$ cat config.mk
export PLATFORM = asap7
export DESIGN_NAME = midi_merge_arb_flat
export DESIGN_NICKNAME = d
export VERILOG_FILES = /design/src/rtl/midi_merge_arb_if.sv /design/src/rtl/midi_merge_arb.sv /design/src/flat_wrapper.sv
export SDC_FILE = /design/constraint.sdc
export NUM_CORES = 1
export LEC_CHECK = 0
export BUFFER_PORTS_ARGS = -buffer_cell BUFx2_ASAP7_75t_R
export CAP_MARGIN = 20
export CORE_ASPECT_RATIO = 1.25
export CORE_UTILIZATION = 59
export CORNER = BC
export CTS_BUF_LIST = BUFx8_ASAP7_75t_R
export CTS_CLUSTER_SIZE = 14
export DETAILED_ROUTE_END_ITERATION = 10
export PLACE_DENSITY_LB_ADDON = 0.05
export SYNTH_ARGS = -nofsm -noshare
export SYNTH_HDL_FRONTEND = slang
export SYNTH_SLANG_ARGS = --single-unit
$ cat constraint.sdc
# times in ps, capacitances in fF
create_clock -name wb_clk_i -period 330 [get_ports wb_clk_i]
set_input_delay 33 -clock wb_clk_i [delete_from_list [all_inputs] [get_ports wb_clk_i]]
set_output_delay 33 -clock wb_clk_i [all_outputs]
set_load 2 [all_outputs]
$ cat src/rtl/midi_merge_arb_if.sv
// Bundle of the per-input FIFO heads, the shared transmit handshake and arbiter status.
// master is the arbiter side; slave is the FIFO/transmitter side.
interface midi_merge_arb_if;
    logic [3:0]  req_empty_n;
    logic [31:0] req_data_i;
    logic [3:0]  req_rd_o;
    logic [7:0]  tx_data_o;
    logic        tx_valid_o;
    logic        tx_ready_i;
    logic [1:0]  grant_o;
    logic        busy_o;
    logic        timeout_o;

    modport master (
        input  req_empty_n, req_data_i, tx_ready_i,
        output req_rd_o, tx_data_o, tx_valid_o, grant_o, busy_o, timeout_o
    );

    modport slave (
        output req_empty_n, req_data_i, tx_ready_i,
        input  req_rd_o, tx_data_o, tx_valid_o, grant_o, busy_o, timeout_o
    );
endinterface

$ cat src/rtl/midi_merge_arb.sv
// Message-aware round-robin merge of four MIDI receive FIFOs onto one transmit stream.
// A grant is held for a whole message (running status, SysEx) and dropped on a stall timeout.
module midi_merge_arb #(
    parameter logic [15:0] TIMEOUT = 16'd3125
) (
    input logic              wb_clk_i,
    input logic              wb_rst_i,
    midi_merge_arb_if.master bus
);

    typedef enum logic [1:0] {StIdle, StLoad, StSend, StWait} state_e;

    state_e      state_q, state_d;
    logic [1:0]  ptr_q, ptr_d;
    logic [1:0]  grant_q, grant_d;
    logic [1:0]  rem_q, rem_d;
    logic        first_q, first_d;
    logic        single_q, single_d;
    logic        sysex_q, sysex_d;
    logic [3:0]  rs_valid_q, rs_valid_d;
    logic [1:0]  rs_len_q [4];
    logic [1:0]  rs_len_d [4];
    logic [15:0] cnt_q, cnt_d;
    logic [7:0]  tx_data_q, tx_data_d;

    logic [7:0]  head_byte;
    logic [15:0] cnt_inc;
    logic [3:0]  req_rd;
    logic        timeout;
    logic        found;
    logic [1:0]  scan_idx;

    assign head_byte = bus.req_data_i[{grant_q, 3'b000} +: 8];
    assign cnt_inc   = (cnt_q == 16'hFFFF) ? cnt_q : cnt_q + 16'd1;

    always_comb begin
        state_d    = state_q;
        ptr_d      = ptr_q;
        grant_d    = grant_q;
        rem_d      = rem_q;
        first_d    = first_q;
        single_d   = single_q;
        sysex_d    = sysex_q;
        rs_valid_d = rs_valid_q;
        rs_len_d   = rs_len_q;
        cnt_d      = cnt_q;
        tx_data_d  = tx_data_q;
        req_rd     = '0;
        timeout    = 1'b0;
        found      = 1'b0;
        scan_idx   = ptr_q;

        case (state_q)
            StIdle: begin
                for (int i = 0; i < 4; i++) begin
                    scan_idx = ptr_q + 2'(i);
                    if (!found && bus.req_empty_n[scan_idx]) begin
                        found   = 1'b1;
                        grant_d = scan_idx;
                    end
                end
                if (found) begin
                    first_d  = 1'b1;
                    single_d = 1'b0;
                    state_d  = StLoad;
                end
            end

            StLoad: begin
                req_rd[grant_q] = 1'b1;
                tx_data_d       = head_byte;
                state_d         = StSend;
                if (head_byte[7] && head_byte[7:4] != 4'hF) begin
                    // Channel voice: program change and channel pressure (Cx/Dx) carry one data byte
                    rem_d               = (head_byte[7:5] == 3'b110) ? 2'd1 : 2'd2;
                    rs_len_d[grant_q]   = rem_d;
                    rs_valid_d[grant_q] = 1'b1;
                end else if (head_byte[7]) begin
                    case (head_byte[3:0])
                        4'h0: begin
                            sysex_d             = 1'b1;
                            rs_valid_d[grant_q] = 1'b0;
                        end
                        4'h1, 4'h3: begin
                            rem_d               = 2'd1;
                            rs_valid_d[grant_q] = 1'b0;
                        end
                        4'h2: begin
                            rem_d               = 2'd2;
                            rs_valid_d[grant_q] = 1'b0;
                        end
                        4'h4, 4'h5, 4'h6, 4'h7: begin
                            rem_d               = 2'd0;
                            sysex_d             = 1'b0;
                            rs_valid_d[grant_q] = 1'b0;
                        end
                        default: begin
                            // Real-time bytes pass through without touching message state
                            if (first_q) begin
                                single_d = 1'b1;
                            end
                        end
                    endcase
                end else if (first_q) begin
                    if (rs_valid_q[grant_q]) begin
                        rem_d = rs_len_q[grant_q] - 2'd1;
                    end else begin
                        // Stray data byte: dropped after the pop
                        ptr_d   = grant_q + 2'd1;
                        state_d = StIdle;
                    end
                end else if (!sysex_q) begin
                    rem_d = rem_q - 2'd1;
                end
            end

            StSend: begin
                if (bus.tx_ready_i) begin
                    first_d = 1'b0;
                    if (single_q || (!sysex_q && rem_q == 2'd0)) begin
                        ptr_d   = grant_q + 2'd1;
                        state_d = StIdle;
                    end else begin
                        cnt_d   = '0;
                        state_d = StWait;
                    end
                end
            end

            StWait: begin
                if (bus.req_empty_n[grant_q]) begin
                    cnt_d   = '0;
                    state_d = StLoad;
                end else if (cnt_inc >= TIMEOUT) begin
                    timeout             = 1'b1;
                    cnt_d               = '0;
                    sysex_d             = 1'b0;
                    rs_valid_d[grant_q] = 1'b0;
                    ptr_d               = grant_q + 2'd1;
                    state_d             = StIdle;
                end else begin
                    cnt_d = cnt_inc;
                end
            end

            default: begin
                state_d = StIdle;
            end
        endcase
    end

    always_ff @(posedge wb_clk_i) begin
        if (wb_rst_i) begin
            state_q    <= StIdle;
            ptr_q      <= '0;
            grant_q    <= '0;
            rem_q      <= '0;
            first_q    <= 1'b0;
            single_q   <= 1'b0;
            sysex_q    <= 1'b0;
            rs_valid_q <= '0;
            rs_len_q   <= '{default: 2'd0};
            cnt_q      <= '0;
            tx_data_q  <= '0;
        end else begin
            state_q    <= state_d;
            ptr_q      <= ptr_d;
            grant_q    <= grant_d;
            rem_q      <= rem_d;
            first_q    <= first_d;
            single_q   <= single_d;
            sysex_q    <= sysex_d;
            rs_valid_q <= rs_valid_d;
            rs_len_q   <= rs_len_d;
            cnt_q      <= cnt_d;
            tx_data_q  <= tx_data_d;
        end
    end

    assign bus.req_rd_o   = req_rd;
    assign bus.tx_data_o  = tx_data_q;
    assign bus.tx_valid_o = (state_q == StSend);
    assign bus.grant_o    = grant_q;
    assign bus.busy_o     = (state_q != StIdle);
    assign bus.timeout_o  = timeout;

endmodule

$ cat src/flat_wrapper.sv
// flat-port wrapper written by rule: the top's interface ports become plain ports
module midi_merge_arb_flat 
#(
    parameter logic [15:0] TIMEOUT = 16'd3125
)
  (wb_clk_i, wb_rst_i, bus_req_empty_n, bus_req_data_i, bus_tx_ready_i, bus_req_rd_o, bus_tx_data_o, bus_tx_valid_o, bus_grant_o, bus_busy_o, bus_timeout_o);
  midi_merge_arb_if bus_i ();
  input logic wb_clk_i;
  input logic wb_rst_i;
  input wire logic [$bits(bus_i.req_empty_n)-1:0] bus_req_empty_n;
  input wire logic [$bits(bus_i.req_data_i)-1:0] bus_req_data_i;
  input wire logic [$bits(bus_i.tx_ready_i)-1:0] bus_tx_ready_i;
  output wire logic [$bits(bus_i.req_rd_o)-1:0] bus_req_rd_o;
  output wire logic [$bits(bus_i.tx_data_o)-1:0] bus_tx_data_o;
  output wire logic [$bits(bus_i.tx_valid_o)-1:0] bus_tx_valid_o;
  output wire logic [$bits(bus_i.grant_o)-1:0] bus_grant_o;
  output wire logic [$bits(bus_i.busy_o)-1:0] bus_busy_o;
  output wire logic [$bits(bus_i.timeout_o)-1:0] bus_timeout_o;
  assign bus_i.req_empty_n = bus_req_empty_n;
  assign bus_i.req_data_i = bus_req_data_i;
  assign bus_i.tx_ready_i = bus_tx_ready_i;
  assign bus_req_rd_o = bus_i.req_rd_o;
  assign bus_tx_data_o = bus_i.tx_data_o;
  assign bus_tx_valid_o = bus_i.tx_valid_o;
  assign bus_grant_o = bus_i.grant_o;
  assign bus_busy_o = bus_i.busy_o;
  assign bus_timeout_o = bus_i.timeout_o;
  midi_merge_arb #(.TIMEOUT(TIMEOUT)) u_core (.wb_clk_i(wb_clk_i), .wb_rst_i(wb_rst_i), .bus(bus_i));
endmodule
# [Yosys cells after proc, flatten, opt, wreduce, memory -nomap -nowiden]
# Index checks and enable logic that the tools add are counted.
[totals] reg_bits=47 in_bits=39 output_inout_bits=17 word_cells=191
[op_classes] add_sub_neg=7 order_cmp=9 eq_ne=32 shift=1 mux=89 bitwise_logic=4 n_reduce_logical=35
[ops] op="2-to-1 mux 16 bit" n=5
[ops] op="2-to-1 mux 2 bit" n=30
[ops] op="case mux 16 bit (2 select lines)" n=1
[ops] op="variable part select 32 x 6 -> 8 bit" n=1
[ops] op="2-to-1 mux 1 bit" n=29
[ops] op="2-to-1 mux 4 bit" n=6
[ops] op="adder 16 x 1 -> 16 bit (second input constant)" n=1
[ops] op="equality test 16 bit (second input constant)" n=1
[ops] op="equality test 4 x 3 -> 1 bit (second input constant)" n=4
[ops] op=">= comparator 16 x 12 -> 1 bit (second input constant)" n=1
[ops] op="< comparator 2 x 3 -> 1 bit (second input constant)" n=5
[ops] op="!= test 2 bit (second input constant)" n=7
[ops] op="binary-select mux 1 bit (select 2 bit)" n=6
[ops] op="case mux 2 bit (3 select lines)" n=2
[ops] op="AND reduction 6 bit" n=2
[ops] op="!= test 2 x 1 -> 1 bit (second input constant)" n=5
[ops] op="nonzero test 2 bit" n=5
[ops] op="AND reduction 3 bit" n=3
[ops] op="AND reduction 9 bit" n=1
[ops] op="bitwise mux 8 bit" n=1
[ops] op="equality test 4 x 2 -> 1 bit (second input constant)" n=2
[ops] op="!= test 4 bit (second input constant)" n=2
[ops] op="case mux 1 bit (2 select lines)" n=4
[ops] op="case mux 2 bit (4 select lines)" n=1
[ops] op="36 further kinds" n=52

# [Logic depth before layout (Yosys ltp)]
# Gate-level depths: netlist (run 1).
[depth] ltp_word=18 ltp_mapped=10 mapped_depth_nobuf=7

# [Worst setup path before layout (run 1)]
# OpenSTA, ideal clock, no wires.
[synth_path] path_type="reg2reg" start="register u_core.grant_q[1] (netlist: u_core.bus.grant_o[1])" end="register u_core.rs_valid_q[3]" setup_time_ps=15.0 arrival_time_ps=233.9 t_required_ps=315.0 slack_ps=81.1 path_stages_with_launch=9 n_path_buf=1 path_cell_list="DFFHQNx1 > INVx1 > OA211x2 > OR4x1 > OR3x1 > AO33x2 > BUFx6f > AOI211x1 > OR2x2"
[synth_between] elab_chain_cells=10 word_cells_on_any_way=32
[synth_lines] item="start, declared" line_no="midi_merge_arb.sv:15" text="logic [1:0] grant_q, grant_d;"
[synth_lines] item="start signal, assigned" line_no="midi_merge_arb.sv:168" text="grant_q <= grant_d;"
[synth_lines] item="parallel branches: the longest is 10 deep, another holds variable part select 32 x 6 -> 8 bit"
[synth_lines] item="end signal, assigned" line_no="midi_merge_arb.sv:173" text="rs_valid_q <= rs_valid_d;"
[synth_lines] item="end, declared" line_no="midi_merge_arb.sv:20" text="logic [3:0] rs_valid_q, rs_valid_d;"
# Several ways; the timed one is not identified. The select of a mux whose other input is x is not followed.
# A chain may end at the register's enable or synchronous reset.

# [Worst setup path after layout (run 1)]
[layout_path] start="register u_core.grant_q[0] (netlist: u_core.bus.grant_o[0])" end="output bus_timeout_o"
[layout_between] elab_chain_cells=4
[layout_lines] item="binary-select mux 1 bit (select 2 bit)" line_no="midi_merge_arb.sv:131" text="if (bus.req_empty_n[grant_q]) begin"
[layout_lines] item="2-to-1 mux 1 bit (implied by the code)" line_no="midi_merge_arb.sv:131"
[layout_lines] item="2-to-1 mux 1 bit" line_no="midi_merge_arb.sv:131"
[layout_lines] item="2-to-1 mux 1 bit" line_no="midi_merge_arb.sv:53" text="case (state_q)"
[layout_lines] item="end, declared" line_no="flat_wrapper.sv:18" text="output wire logic [$bits(bus_i.timeout_o)-1:0] bus_timeout_o;"
# Every way passes these cells. The select of a mux whose other input is x is not followed.

==> summary.txt, run 1 <==
Critical path
  – Setup crit end kind: output pin
  – Critical path launch point: u_core.bus.grant_o[0]
  – Worst reg2reg path endpoint: u_core.rs_valid_q[2]
  – Slowest stage delay, CP: 79 ps
  – R2R Path Start: u_core.bus.grant_o[0]
  – WP data required: 297 ps
  – Crit-path slowest cell: DFFHQNx1
  – Crit path to: bus_timeout_o
  – CP Cell Sequence: BUFx3 > NAND2x1 > OA211x2 > AO21x1 > AND3x1 > BUFx2
  – Reg2Reg Setup Slack: 59 ps
  – Worst Setup Path Type: flop to output pin
  – Worst Path Max Fanout: 19
  – Critical Path Start Type: flop
  – Depth of the most critical reg-to-reg path: 8
  – WP data arrival: 252 ps

STA
  – Max-slew violations: 0
  – Sum Neg Setup Slack: 0 ps
  – Fmax: 3500 MHz
  – Setup ws final: 44.6 ps
  – Final min period: 285 ps
  – Final hold vios: 0
  – Final worst path period share: 86.5%
  – Hold slack: approximately 16 ps
  – RSZ-0062 raised after global routing: no
  – Worst-Margin Slew: between 100 and 150 ps
  – Worst relative slew slack: between 60% and 70%
  – Final setup vio count: 0
  – Clock Skews: between 2 and 2.5 ps

Routing
  – Via Count: ~3400
  – Routed Antenna Nets: 0
  – Vias/cell: 6.88
  – DRT Wirelength: between 800 and 900 um
  – 1st-pass router iterations: 4
  – Detailed Route Iter0 Violations: about 90
  – DRT M2 WL: approximately 310 um
  – WL M3: around 470 um
  – DR WL M4: 81 um
  – # DRC: 0
  – Wire per inst: 1.79 um

Final layout
  – Fin cells: 497
  – Fin nets: about 470
  – Most common cell after layout, fill and taps aside: BUFx2
  – Filler cells: 414
  – Most frequent cells in the layout: 55 x BUFx2, 52 x INVx1, 44 x NAND2x1
  – Ant diodes: 0
  – Share of layout cells above drive strength 1: 38.6%
  – Layout area overhead: 13.7%

Pwr
  – Power Total: approximately 1200 uW
  – Maximum VDD drop: 0.00553 V
  – Leak pwr: 0.0307 uW
  – Pwr Density: 24300 nW/um2

Synth
  – FF+latch count, synth: 43
  – Post-Syn Instances: 378
  – Yosys Warn Count: 1
  – Cell Area, Synth: 43.7 um2
  – Fraction of the yosys area taken by sequential cells: 28.7%
  – Syn avg cell area: 0.116 um2
  – Yosys cell types: 31
  – Syn Nets: 417

Floorplan
  – Row cnt: 35
  – Full die area: around 110 um2
  – Core area: 72.5 um2
  – I/O Pins: 56
  – Die width: around 9.7 um
  – Die Y: 11.6 um
  – Initial core utilization: 60.3%

Clock tree
  – CTS tree: built
  – CTS Buf Count: 5
  – Root Buffer: BUFx8
  – CTS Hold Bufs: 0
  – Clock Latency Late Sink: 37 ps
  – Post-CTS resize count: 0
  – # H-tree levels: 2
  – Clk sinks: 43
  – Clock Path Buffers: 2
  – Post-CTS setup buffers: 0
  – Worst-path clk slew: 14 ps

Global route
  – Tot GR Track Use: 9.56%
  – Largest net degree at the start of global routing: 21
  – Global-route wire length before repair: 1.42 mm
  – Congestion Overflow GR: 0
  – Vias in the first global route: approximately 3200

Placement
  – Pre-CTS WS: 58.5 ps
  – Inst Count DP: between 400 and 500
  – Hpwl dp: 697 um
  – Port Buffers: 55
  – GPL Wtd Cong: 0.541

Run status
  – Run status: finished, final reports clean

Job
  – Max-cap violations: 0

Worst hold path
  – Worst hold path type: primary input to flop
==> critical path: cells and delay by family (launching register included) <==
kind / cells / cell delay [ps]
AND/OR/NAND/NOR: 2 / 27
flip-flops: 1 / 79
AO/OA/AOI/OAI: 2 / 56
buffers and inverters: 2 / 49
==> cell usage after synthesis, drive strengths merged <==
master	count	area (um2)
INV	52	2.27
NAND2	44	3.85
DFFHQN	43	12.5
OA211	35	4.08
AO21	30	2.65
BUF	22	2.00
OR3	21	1.84
AND2	18	1.57
AND3	17	1.49
OA21	14	1.43
OR2	14	1.22
NOR2	13	1.14
AOI21	11	1.28
AOI211	8	1.40
OAI21	7	0.816
OR4	7	0.714
AO221	4	0.583
XOR2	4	0.642
OA31	3	0.656
OR5	3	0.350
AO32	2	0.233
AND4	1	0.102
AO31	1	0.233
AO33	1	0.146
NAND3	1	0.160
OA22	1	0.146
XNOR2	1	0.160
==> how the worst min path moves through the flow <==
stage / startpoint / endpoint / cells after the start
detailed placement: u_core.single_q / u_core.single_q / 1
floorplan: u_core.single_q / u_core.single_q / 1
finish: bus_tx_ready_i / u_core.first_q / 3
global route: bus_tx_ready_i / u_core.first_q / 3
CTS: bus_tx_ready_i / u_core.first_q / 3
global placement: u_core.single_q / u_core.single_q / 1
==> cell families after synthesis <==
kind of cell	after synthesis	synth area share, %
AOI/OAI and AO/OA	117	31.3
buffers and inverters	74	9.77
DFF	43	28.7
xor gates and xnor gates	5	1.83
and+or+nand+nor	139	28.5
==> routing by layer <==
layer	global-route usage [%]	up-vias	share of wire, %
M1	-	1400	-
M2	19.0	1796	35
M3	21.6	189	53
M4	3.10	36	9.1
M5	2.41	0	3.1
M6	0	0	0
M7	0	-	0
==> layout make-up <==
type                            count  area (um2)  share of cell area, %
Multi-Input combinational cell    261        26.9                   54.1
Timing Repair Buffer               64        4.86                   9.77
Clock inverter                      1      0.0583                  0.117
Tap cell                           70        2.04                   4.11
Sequential cell                    43        12.5                   25.2
Clock buffer                        6        1.05                   2.11
Inverter                           52        2.27                   4.57
==> sequential cells by signal, indices dropped and copies added, names as in the netlist, 2 cells and up <==
name and count:
u_core.rs_len_q 8, u_core.ptr_q 2, u_core.bus.tx_data_o 8, u_core.cnt_q 12
u_core.bus.grant_o 2, u_core.rem_q 2, u_core.state_q 2, u_core.rs_valid_q 4
==> metrics by stage <==
stage / cell area (um2) / utilization [%]
5_1_grt: 49.7 / 68.6
4_1_cts: 49.7 / 68.6
2_1_floorplan: 43.7 / -
3_3_place_gp: 48.6 / 67.1
3_5_place_dp: 48.6 / 67.1
6_report: 49.7 / 68.6
==> power breakdown <==
part	leakage [uW]	switching [uW]	internal [uW]	total, uW
combinational	0.0227	375	353	728
sequential	0.00703	53.7	277	331
clock	0.000946	67.4	83.3	151
total	0.0307	496	713	1210
Note: power is estimated with default switching activity, not from simulation.
==> run 2: changes to the inputs <==
--- a/config.mk
+++ b/config.mk
@@ -8,6 +8,7 @@
 export BUFFER_PORTS_ARGS = -buffer_cell BUFx2_ASAP7_75t_R
 export CAP_MARGIN = 20
 export CORE_ASPECT_RATIO = 1.25
+export CORE_MARGIN = 1.2
 export CORE_UTILIZATION = 59
 export CORNER = BC
 export CTS_BUF_LIST = BUFx8_ASAP7_75t_R
==> constraint.sdc (replaced) <==
# times in ps, capacitances in fF
create_clock -name wb_clk_i -period 330 [get_ports wb_clk_i]
set_input_delay 99 -clock wb_clk_i [delete_from_list [all_inputs] [get_ports wb_clk_i]]
set_output_delay 99 -clock wb_clk_i [all_outputs]
set_load 2 [all_outputs]
==> summary.txt, run 2 (synthesized netlist as in run 1, its figures left out) <==
Run status
  – Run status: finished, final reports clean

Critical path
  – Critical Path Start Type: flop
  – Reg2Reg Setup Slack: about 60 ps
  – Family with the most delay on the worst path: simple AND/OR/NAND/NOR gates
  – R2R Path Start: u_core.bus.grant_o[0]
  – WP data required: 231 ps
  – Buf+Inv Stages, Crit Path: 1
  – Depth of the most critical reg-to-reg path: 8
  – Worst Path Max Fanout: 7
  – Setup crit end kind: output pin
  – Slowest stage delay, CP: approximately 50 ps
  – Crit-path slowest cell: DFFHQNx1
  – WP data arrival: 216 ps
  – Worst reg2reg path endpoint: u_core.rs_valid_q[2]
  – Worst Setup Path Type: flop to output pin
  – CP Cell Sequence: OR4x1 > OA21x2 > AOI21x1 > AND3x1 > BUFx2

Pwr
  – Maximum VDD drop: 0.00630 V
  – Leak pwr: between 0.03 and 0.04 uW
  – Pwr Density: 24400 nW/um2

Clock tree
  – CTS Hold Bufs: 0
  – # H-tree levels: 2
  – Root Buffer: BUFx8
  – Clock Latency Late Sink: between 30 and 40 ps
  – Worst-path clk slew: 14 ps
  – Post-CTS setup buffers: 0
  – CTS Buf Count: 5
  – CTS tree: built
  – Clk sinks: 43
  – Clock Path Buffers: 2
  – Post-CTS resize count: 0

Final layout
  – Fin nets: 465
  – Utilization after layout: between 60% and 70%
  – Most common cell after layout, fill and taps aside: BUFx2
  – Ant diodes: 0
  – Most frequent cells in the layout: 55 x BUFx2, 52 x INVx1, 44 x NAND2x1
  – Max reg flops: 12
  – Share of layout cells above drive strength 1: 38.6%
  – Register with the most flip-flops: u_core.cnt_q
  – Layout area overhead: 13.7%

Global route
  – Global-route wire length before repair: 1.51 mm
  – Vias in the first global route: 3361
  – Tot GR Track Use: 9.33%
  – Congestion Overflow GR: 0
  – Largest net degree at the start of global routing: between 50 and 60

Routing
  – DRT M2 WL: 308 um
  – Vias/cell: 6.99
  – Routed Antenna Nets: 0
  – WL M3: between 400 and 500 um
  – DR WL M4: about 90 um
  – Detailed Route Iter0 Violations: 76
  – Wire per inst: 1.80 um
  – Via Count: about 3500
  – # DRC: 0
  – 1st-pass router iterations: 4
  – DRT Wirelength: 896 um
  – Top routing layer used: M5

STA
  – Fmax: 3170 MHz
  – Worst-Margin Slew: 95.1 ps
  – Hold slack: 42.1 ps
  – Final setup vio count: 0
  – Final worst path period share: 95.5%
  – Sum Neg Setup Slack: 0 ps
  – Max-slew violations: 0
  – RSZ-0062 raised after global routing: no
  – Final min period: 315 ps
  – Final hold vios: 0
  – Clock Skews: 1.88 ps
  – Setup ws final: 15.0 ps
  – Worst relative slew slack: between 70% and 80%

Floorplan
  – I/O Pins: 56
  – Core area: 72.0 um2
  – Initial core utilization: 60.8%
  – Die Y: 12.0 um
  – Row cnt: 35
  – Die width: just over 10 um
  – Full die area: 121 um2

Placement
  – Pre-CTS WS: 30.3 ps
  – Port Buffers: 55
  – GPL Wtd Cong: 0.553
  – Hpwl dp: 697 um

Worst hold path
  – Hold Crit Start: u_core.single_q
  – Worst hold path type: flop to flop
  – Hold Crit Endpoint: u_core.single_q
  – Hold Path Cell Cnt: 1

Job
  – Max-cap violations: 0
-- run 2: cell count changes in the layout (fill, tap and decap cells not counted) --
cell / delta
INVx4: +2
BUFx8: -1
BUFx3: -1
INVx2: -1
INVx6: +1
-- run 2: worst max-delay path by stage --
stage	from	endpoint	slack, ps	cells after the start
after global routing	u_core.cnt_q[0]	bus_timeout_o	9	5
after detailed placement	bus_req_empty_n[0]	bus_timeout_o	30	6
after floorplan	bus_req_empty_n[0]	bus_timeout_o	33	5
final	u_core.cnt_q[0]	bus_timeout_o	15	5
after global placement	bus_req_empty_n[0]	bus_timeout_o	32	6
after CTS	u_core.cnt_q[0]	bus_timeout_o	16	5
-- run 2: report_power, final --
part | total (uW) | internal (uW) | switching (uW)
clock network | 154 | 75.5 | 78.6
logic | 739 | 351 | 388
registers | 318 | 277 | 41.4
-- run 2: area by class of cell --
| cell class | instances | area [um2] |
|---|---|---|
| clock buffer | 5 | 0.875 |
| clock inverter | 3 | 0.292 |
| fill | 419 | 22.3 |
| inverter | 52 | 2.27 |
| multi-input combinational | 261 | 26.9 |
| sequential | 43 | 12.5 |
| tap | 70 | 2.04 |
| timing repair buffer | 63 | 4.77 |
-- run 2: per-layer routing --
metal  vias up  track usage [%]
M2        1835             18.7
M1        1399                -
M6           0                0
M5           0             2.88
M7           -                0
M3         201             20.0
M4          38             3.56
-- run 2: per-stage QoR --
| stage | power [uW] | cells | instance area [um2] |
|---|---|---|---|
| finish | 1210 | 497 | 49.7 |
| CTS | 1210 | 497 | 49.7 |
| global placement | 1060 | 489 | 48.5 |
| global route | 1250 | 497 | 49.7 |
| detailed placement | 1060 | 489 | 48.5 |
| floorplan | 985 | 378 | 43.7 |
==> run 3: changes to the inputs <==
--- a/config.mk
+++ b/config.mk
@@ -9,12 +9,13 @@
 export CAP_MARGIN = 20
 export CORE_ASPECT_RATIO = 1.25
 export CORE_MARGIN = 1.2
-export CORE_UTILIZATION = 59
+export CORE_UTILIZATION = 30
 export CORNER = BC
 export CTS_BUF_LIST = BUFx8_ASAP7_75t_R
 export CTS_CLUSTER_SIZE = 14
 export DETAILED_ROUTE_END_ITERATION = 10
 export PLACE_DENSITY_LB_ADDON = 0.05
+export REMOVE_ABC_BUFFERS = 1
 export SYNTH_ARGS = -nofsm -noshare
 export SYNTH_HDL_FRONTEND = slang
 export SYNTH_SLANG_ARGS = --single-unit
==> summary.txt, run 3 (synthesized netlist as in run 1, its figures left out) <==
Floorplan
  – Row cnt: just under 50
  – Die Y: roughly 16 um
  – Core area: ~140 um2
  – Full die area: about 210 um2
  – Die width: 13.2 um
  – Initial core utilization: 30.7%
  – I/O Pins: 56

STA
  – Clock Skews: around 2.4 ps
  – Final setup vio count: 0
  – Final min period: 312 ps
  – Fmax: 3210 MHz
  – Hold slack: 40.8 ps
  – Final hold vios: 0
  – Worst relative slew slack: 68.9%
  – RSZ-0062 raised after global routing: no
  – Final worst path period share: roughly 94%
  – Max-slew violations: 0
  – Worst-Margin Slew: 99.6 ps

Clock tree
  – # H-tree levels: 2
  – Clock Path Buffers: 2
  – Post-CTS setup buffers: 0
  – CTS tree: built
  – CTS Buf Count: 5
  – Clock Latency Late Sink: 38 ps
  – Root Buffer: BUFx8
  – Post-CTS resize count: 0
  – CTS Hold Bufs: 0
  – Worst-path clk slew: 13 ps
  – Clk sinks: 43

Global route
  – Most Crowded Layer GR: M3
  – GR Util M2: 12.6%
  – Tot GR Track Use: 6.07%
  – Vias in the first global route: 3411
  – GRT M4 Usage: 1.75%
  – Congestion Overflow GR: 0
  – Largest net degree at the start of global routing: 30
  – M3 Use GR: 12.9%
  – Global-route wire length before repair: 1.65 mm

Routing
  – Vias/cell: 6.48
  – Wire per inst: 1.96 um
  – Routed Antenna Nets: 0
  – Via Count: 3416
  – WL M3: 524 um
  – 1st-pass router iterations: 3
  – # DRC: 0
  – Detailed Route Iter0 Violations: between 80 and 90
  – DRT M2 WL: approximately 420 um
  – DRT Wirelength: roughly 1.0 mm
  – DR WL M4: just over 50 um

Final layout
  – Ant diodes: 0
  – Filler cells: 781
  – Most common cell after layout, fill and taps aside: BUFx2
  – Max reg flops: 12
  – Most frequent cells in the layout: 55 x BUFx2, 53 x INVx1, 44 x NAND2x1
  – Fin nets: 467
  – Layout area overhead: 15.7%
  – Share of layout cells above drive strength 1: roughly two fifths
  – Post-route cell area: about 50 um2
  – Register with the most flip-flops: u_core.cnt_q

Pwr
  – Switching Share: between 40% and 50%
  – Leak pwr: 0.0307 uW
  – Power Internal: between 700 and 800 uW
  – Pwr Density: 24000 nW/um2
  – Part of the power in registers: 25.9%
  – Sw power: between 500 and 600 uW
  – Clock power share: 12.1%
  – Maximum VDD drop: 0.00564 V
  – Comb power frac: 62.0%

Critical path
  – Worst Path Max Fanout: 7
  – Critical path launch point: u_core.cnt_q[0]
  – Setup crit end kind: output pin
  – R2R Path Start: u_core.bus.grant_o[1]
  – WP data arrival: 213 ps
  – Critical Path Start Type: flop
  – Worst Setup Path Type: flop to output pin
  – WP data required: 231 ps

Placement
  – Hpwl dp: 787 um
  – Area post-placement: ~50 um2
  – GPL Wtd Cong: around 0.54
  – Port Buffers: 55

Run status
  – Run status: finished, final reports clean

Worst hold path
  – Worst hold path type: flop to flop
  – Hold Crit Start: u_core.single_q

Job
  – Max-cap violations: 0
## run 3: cell count changes in the layout (fill, tap and decap cells not counted)
| cell | previous run | this run |
|---|---|---|
| INVx4 | 2 | 0 |
| INVx1 | 52 | 53 |
| INVx6 | 1 | 0 |
| INVx3 | 0 | 2 |
| BUFx3 | 7 | 9 |
## run 3: worst paths after layout
kind | end | slack, ps | cells after the start
worst max-delay path | bus_timeout_o | 18 | 5
worst min register to register | u_core.single_q | 41 | 1
worst min-delay path | u_core.single_q | 41 | 1
worst max register to register | u_core.rs_valid_q[2] | 53 | 7
## run 3: per-stage QoR
step | util (%) | total power, uW | std cells | setup TNS [ps] | worst slack (ps)
2_1_floorplan | - | 939 | 356 | -134 | -25.7
3_3_place_gp | 34.8 | 1080 | 519 | 0 | 30.4
3_5_place_dp | 34.8 | 1080 | 519 | 0 | 29.3
4_1_cts | 35.6 | 1230 | 527 | 0 | 15.7
5_1_grt | 35.6 | 1270 | 527 | 0 | 9.95
6_report | 35.6 | 1210 | 527 | 0 | 18.3
## run 3: worst max-delay path, cell delays in order (launching register included)
cell and delay [ps]:
DFFHQNx1 49, OR4x1 45, OA21x2 26, AOI21x1 17
AND3x1 22, BUFx2 15
## run 3: power by group through the flow
stage	clock [uW]	sequential, uW	combinational (uW)
floorplan	0	365	574
global placement	0	322	762
detailed placement	0	322	760
CTS	151	315	760
global route	156	318	795
finish	147	315	751
## run 3: final cells by class
class / count / area [um2] / area share [%]
Inverter: 52 / 2.27 / 4.50
Sequential cell: 43 / 12.5 / 24.8
Clock buffer: 5 / 0.875 / 1.73
Timing Repair Buffer: 65 / 4.94 / 9.77
Clock inverter: 3 / 0.190 / 0.375
Tap cell: 98 / 2.86 / 5.65
Multi-Input combinational cell: 261 / 26.9 / 53.2
## run 3: per-layer routing
layer | up-vias | share of wire, %
M3 | 116 | 51
M4 | 39 | 4.9
M1 | 1403 | -
M6 | 0 | 0
M2 | 1858 | 40
M5 | 0 | 4.0
M7 | - | 0
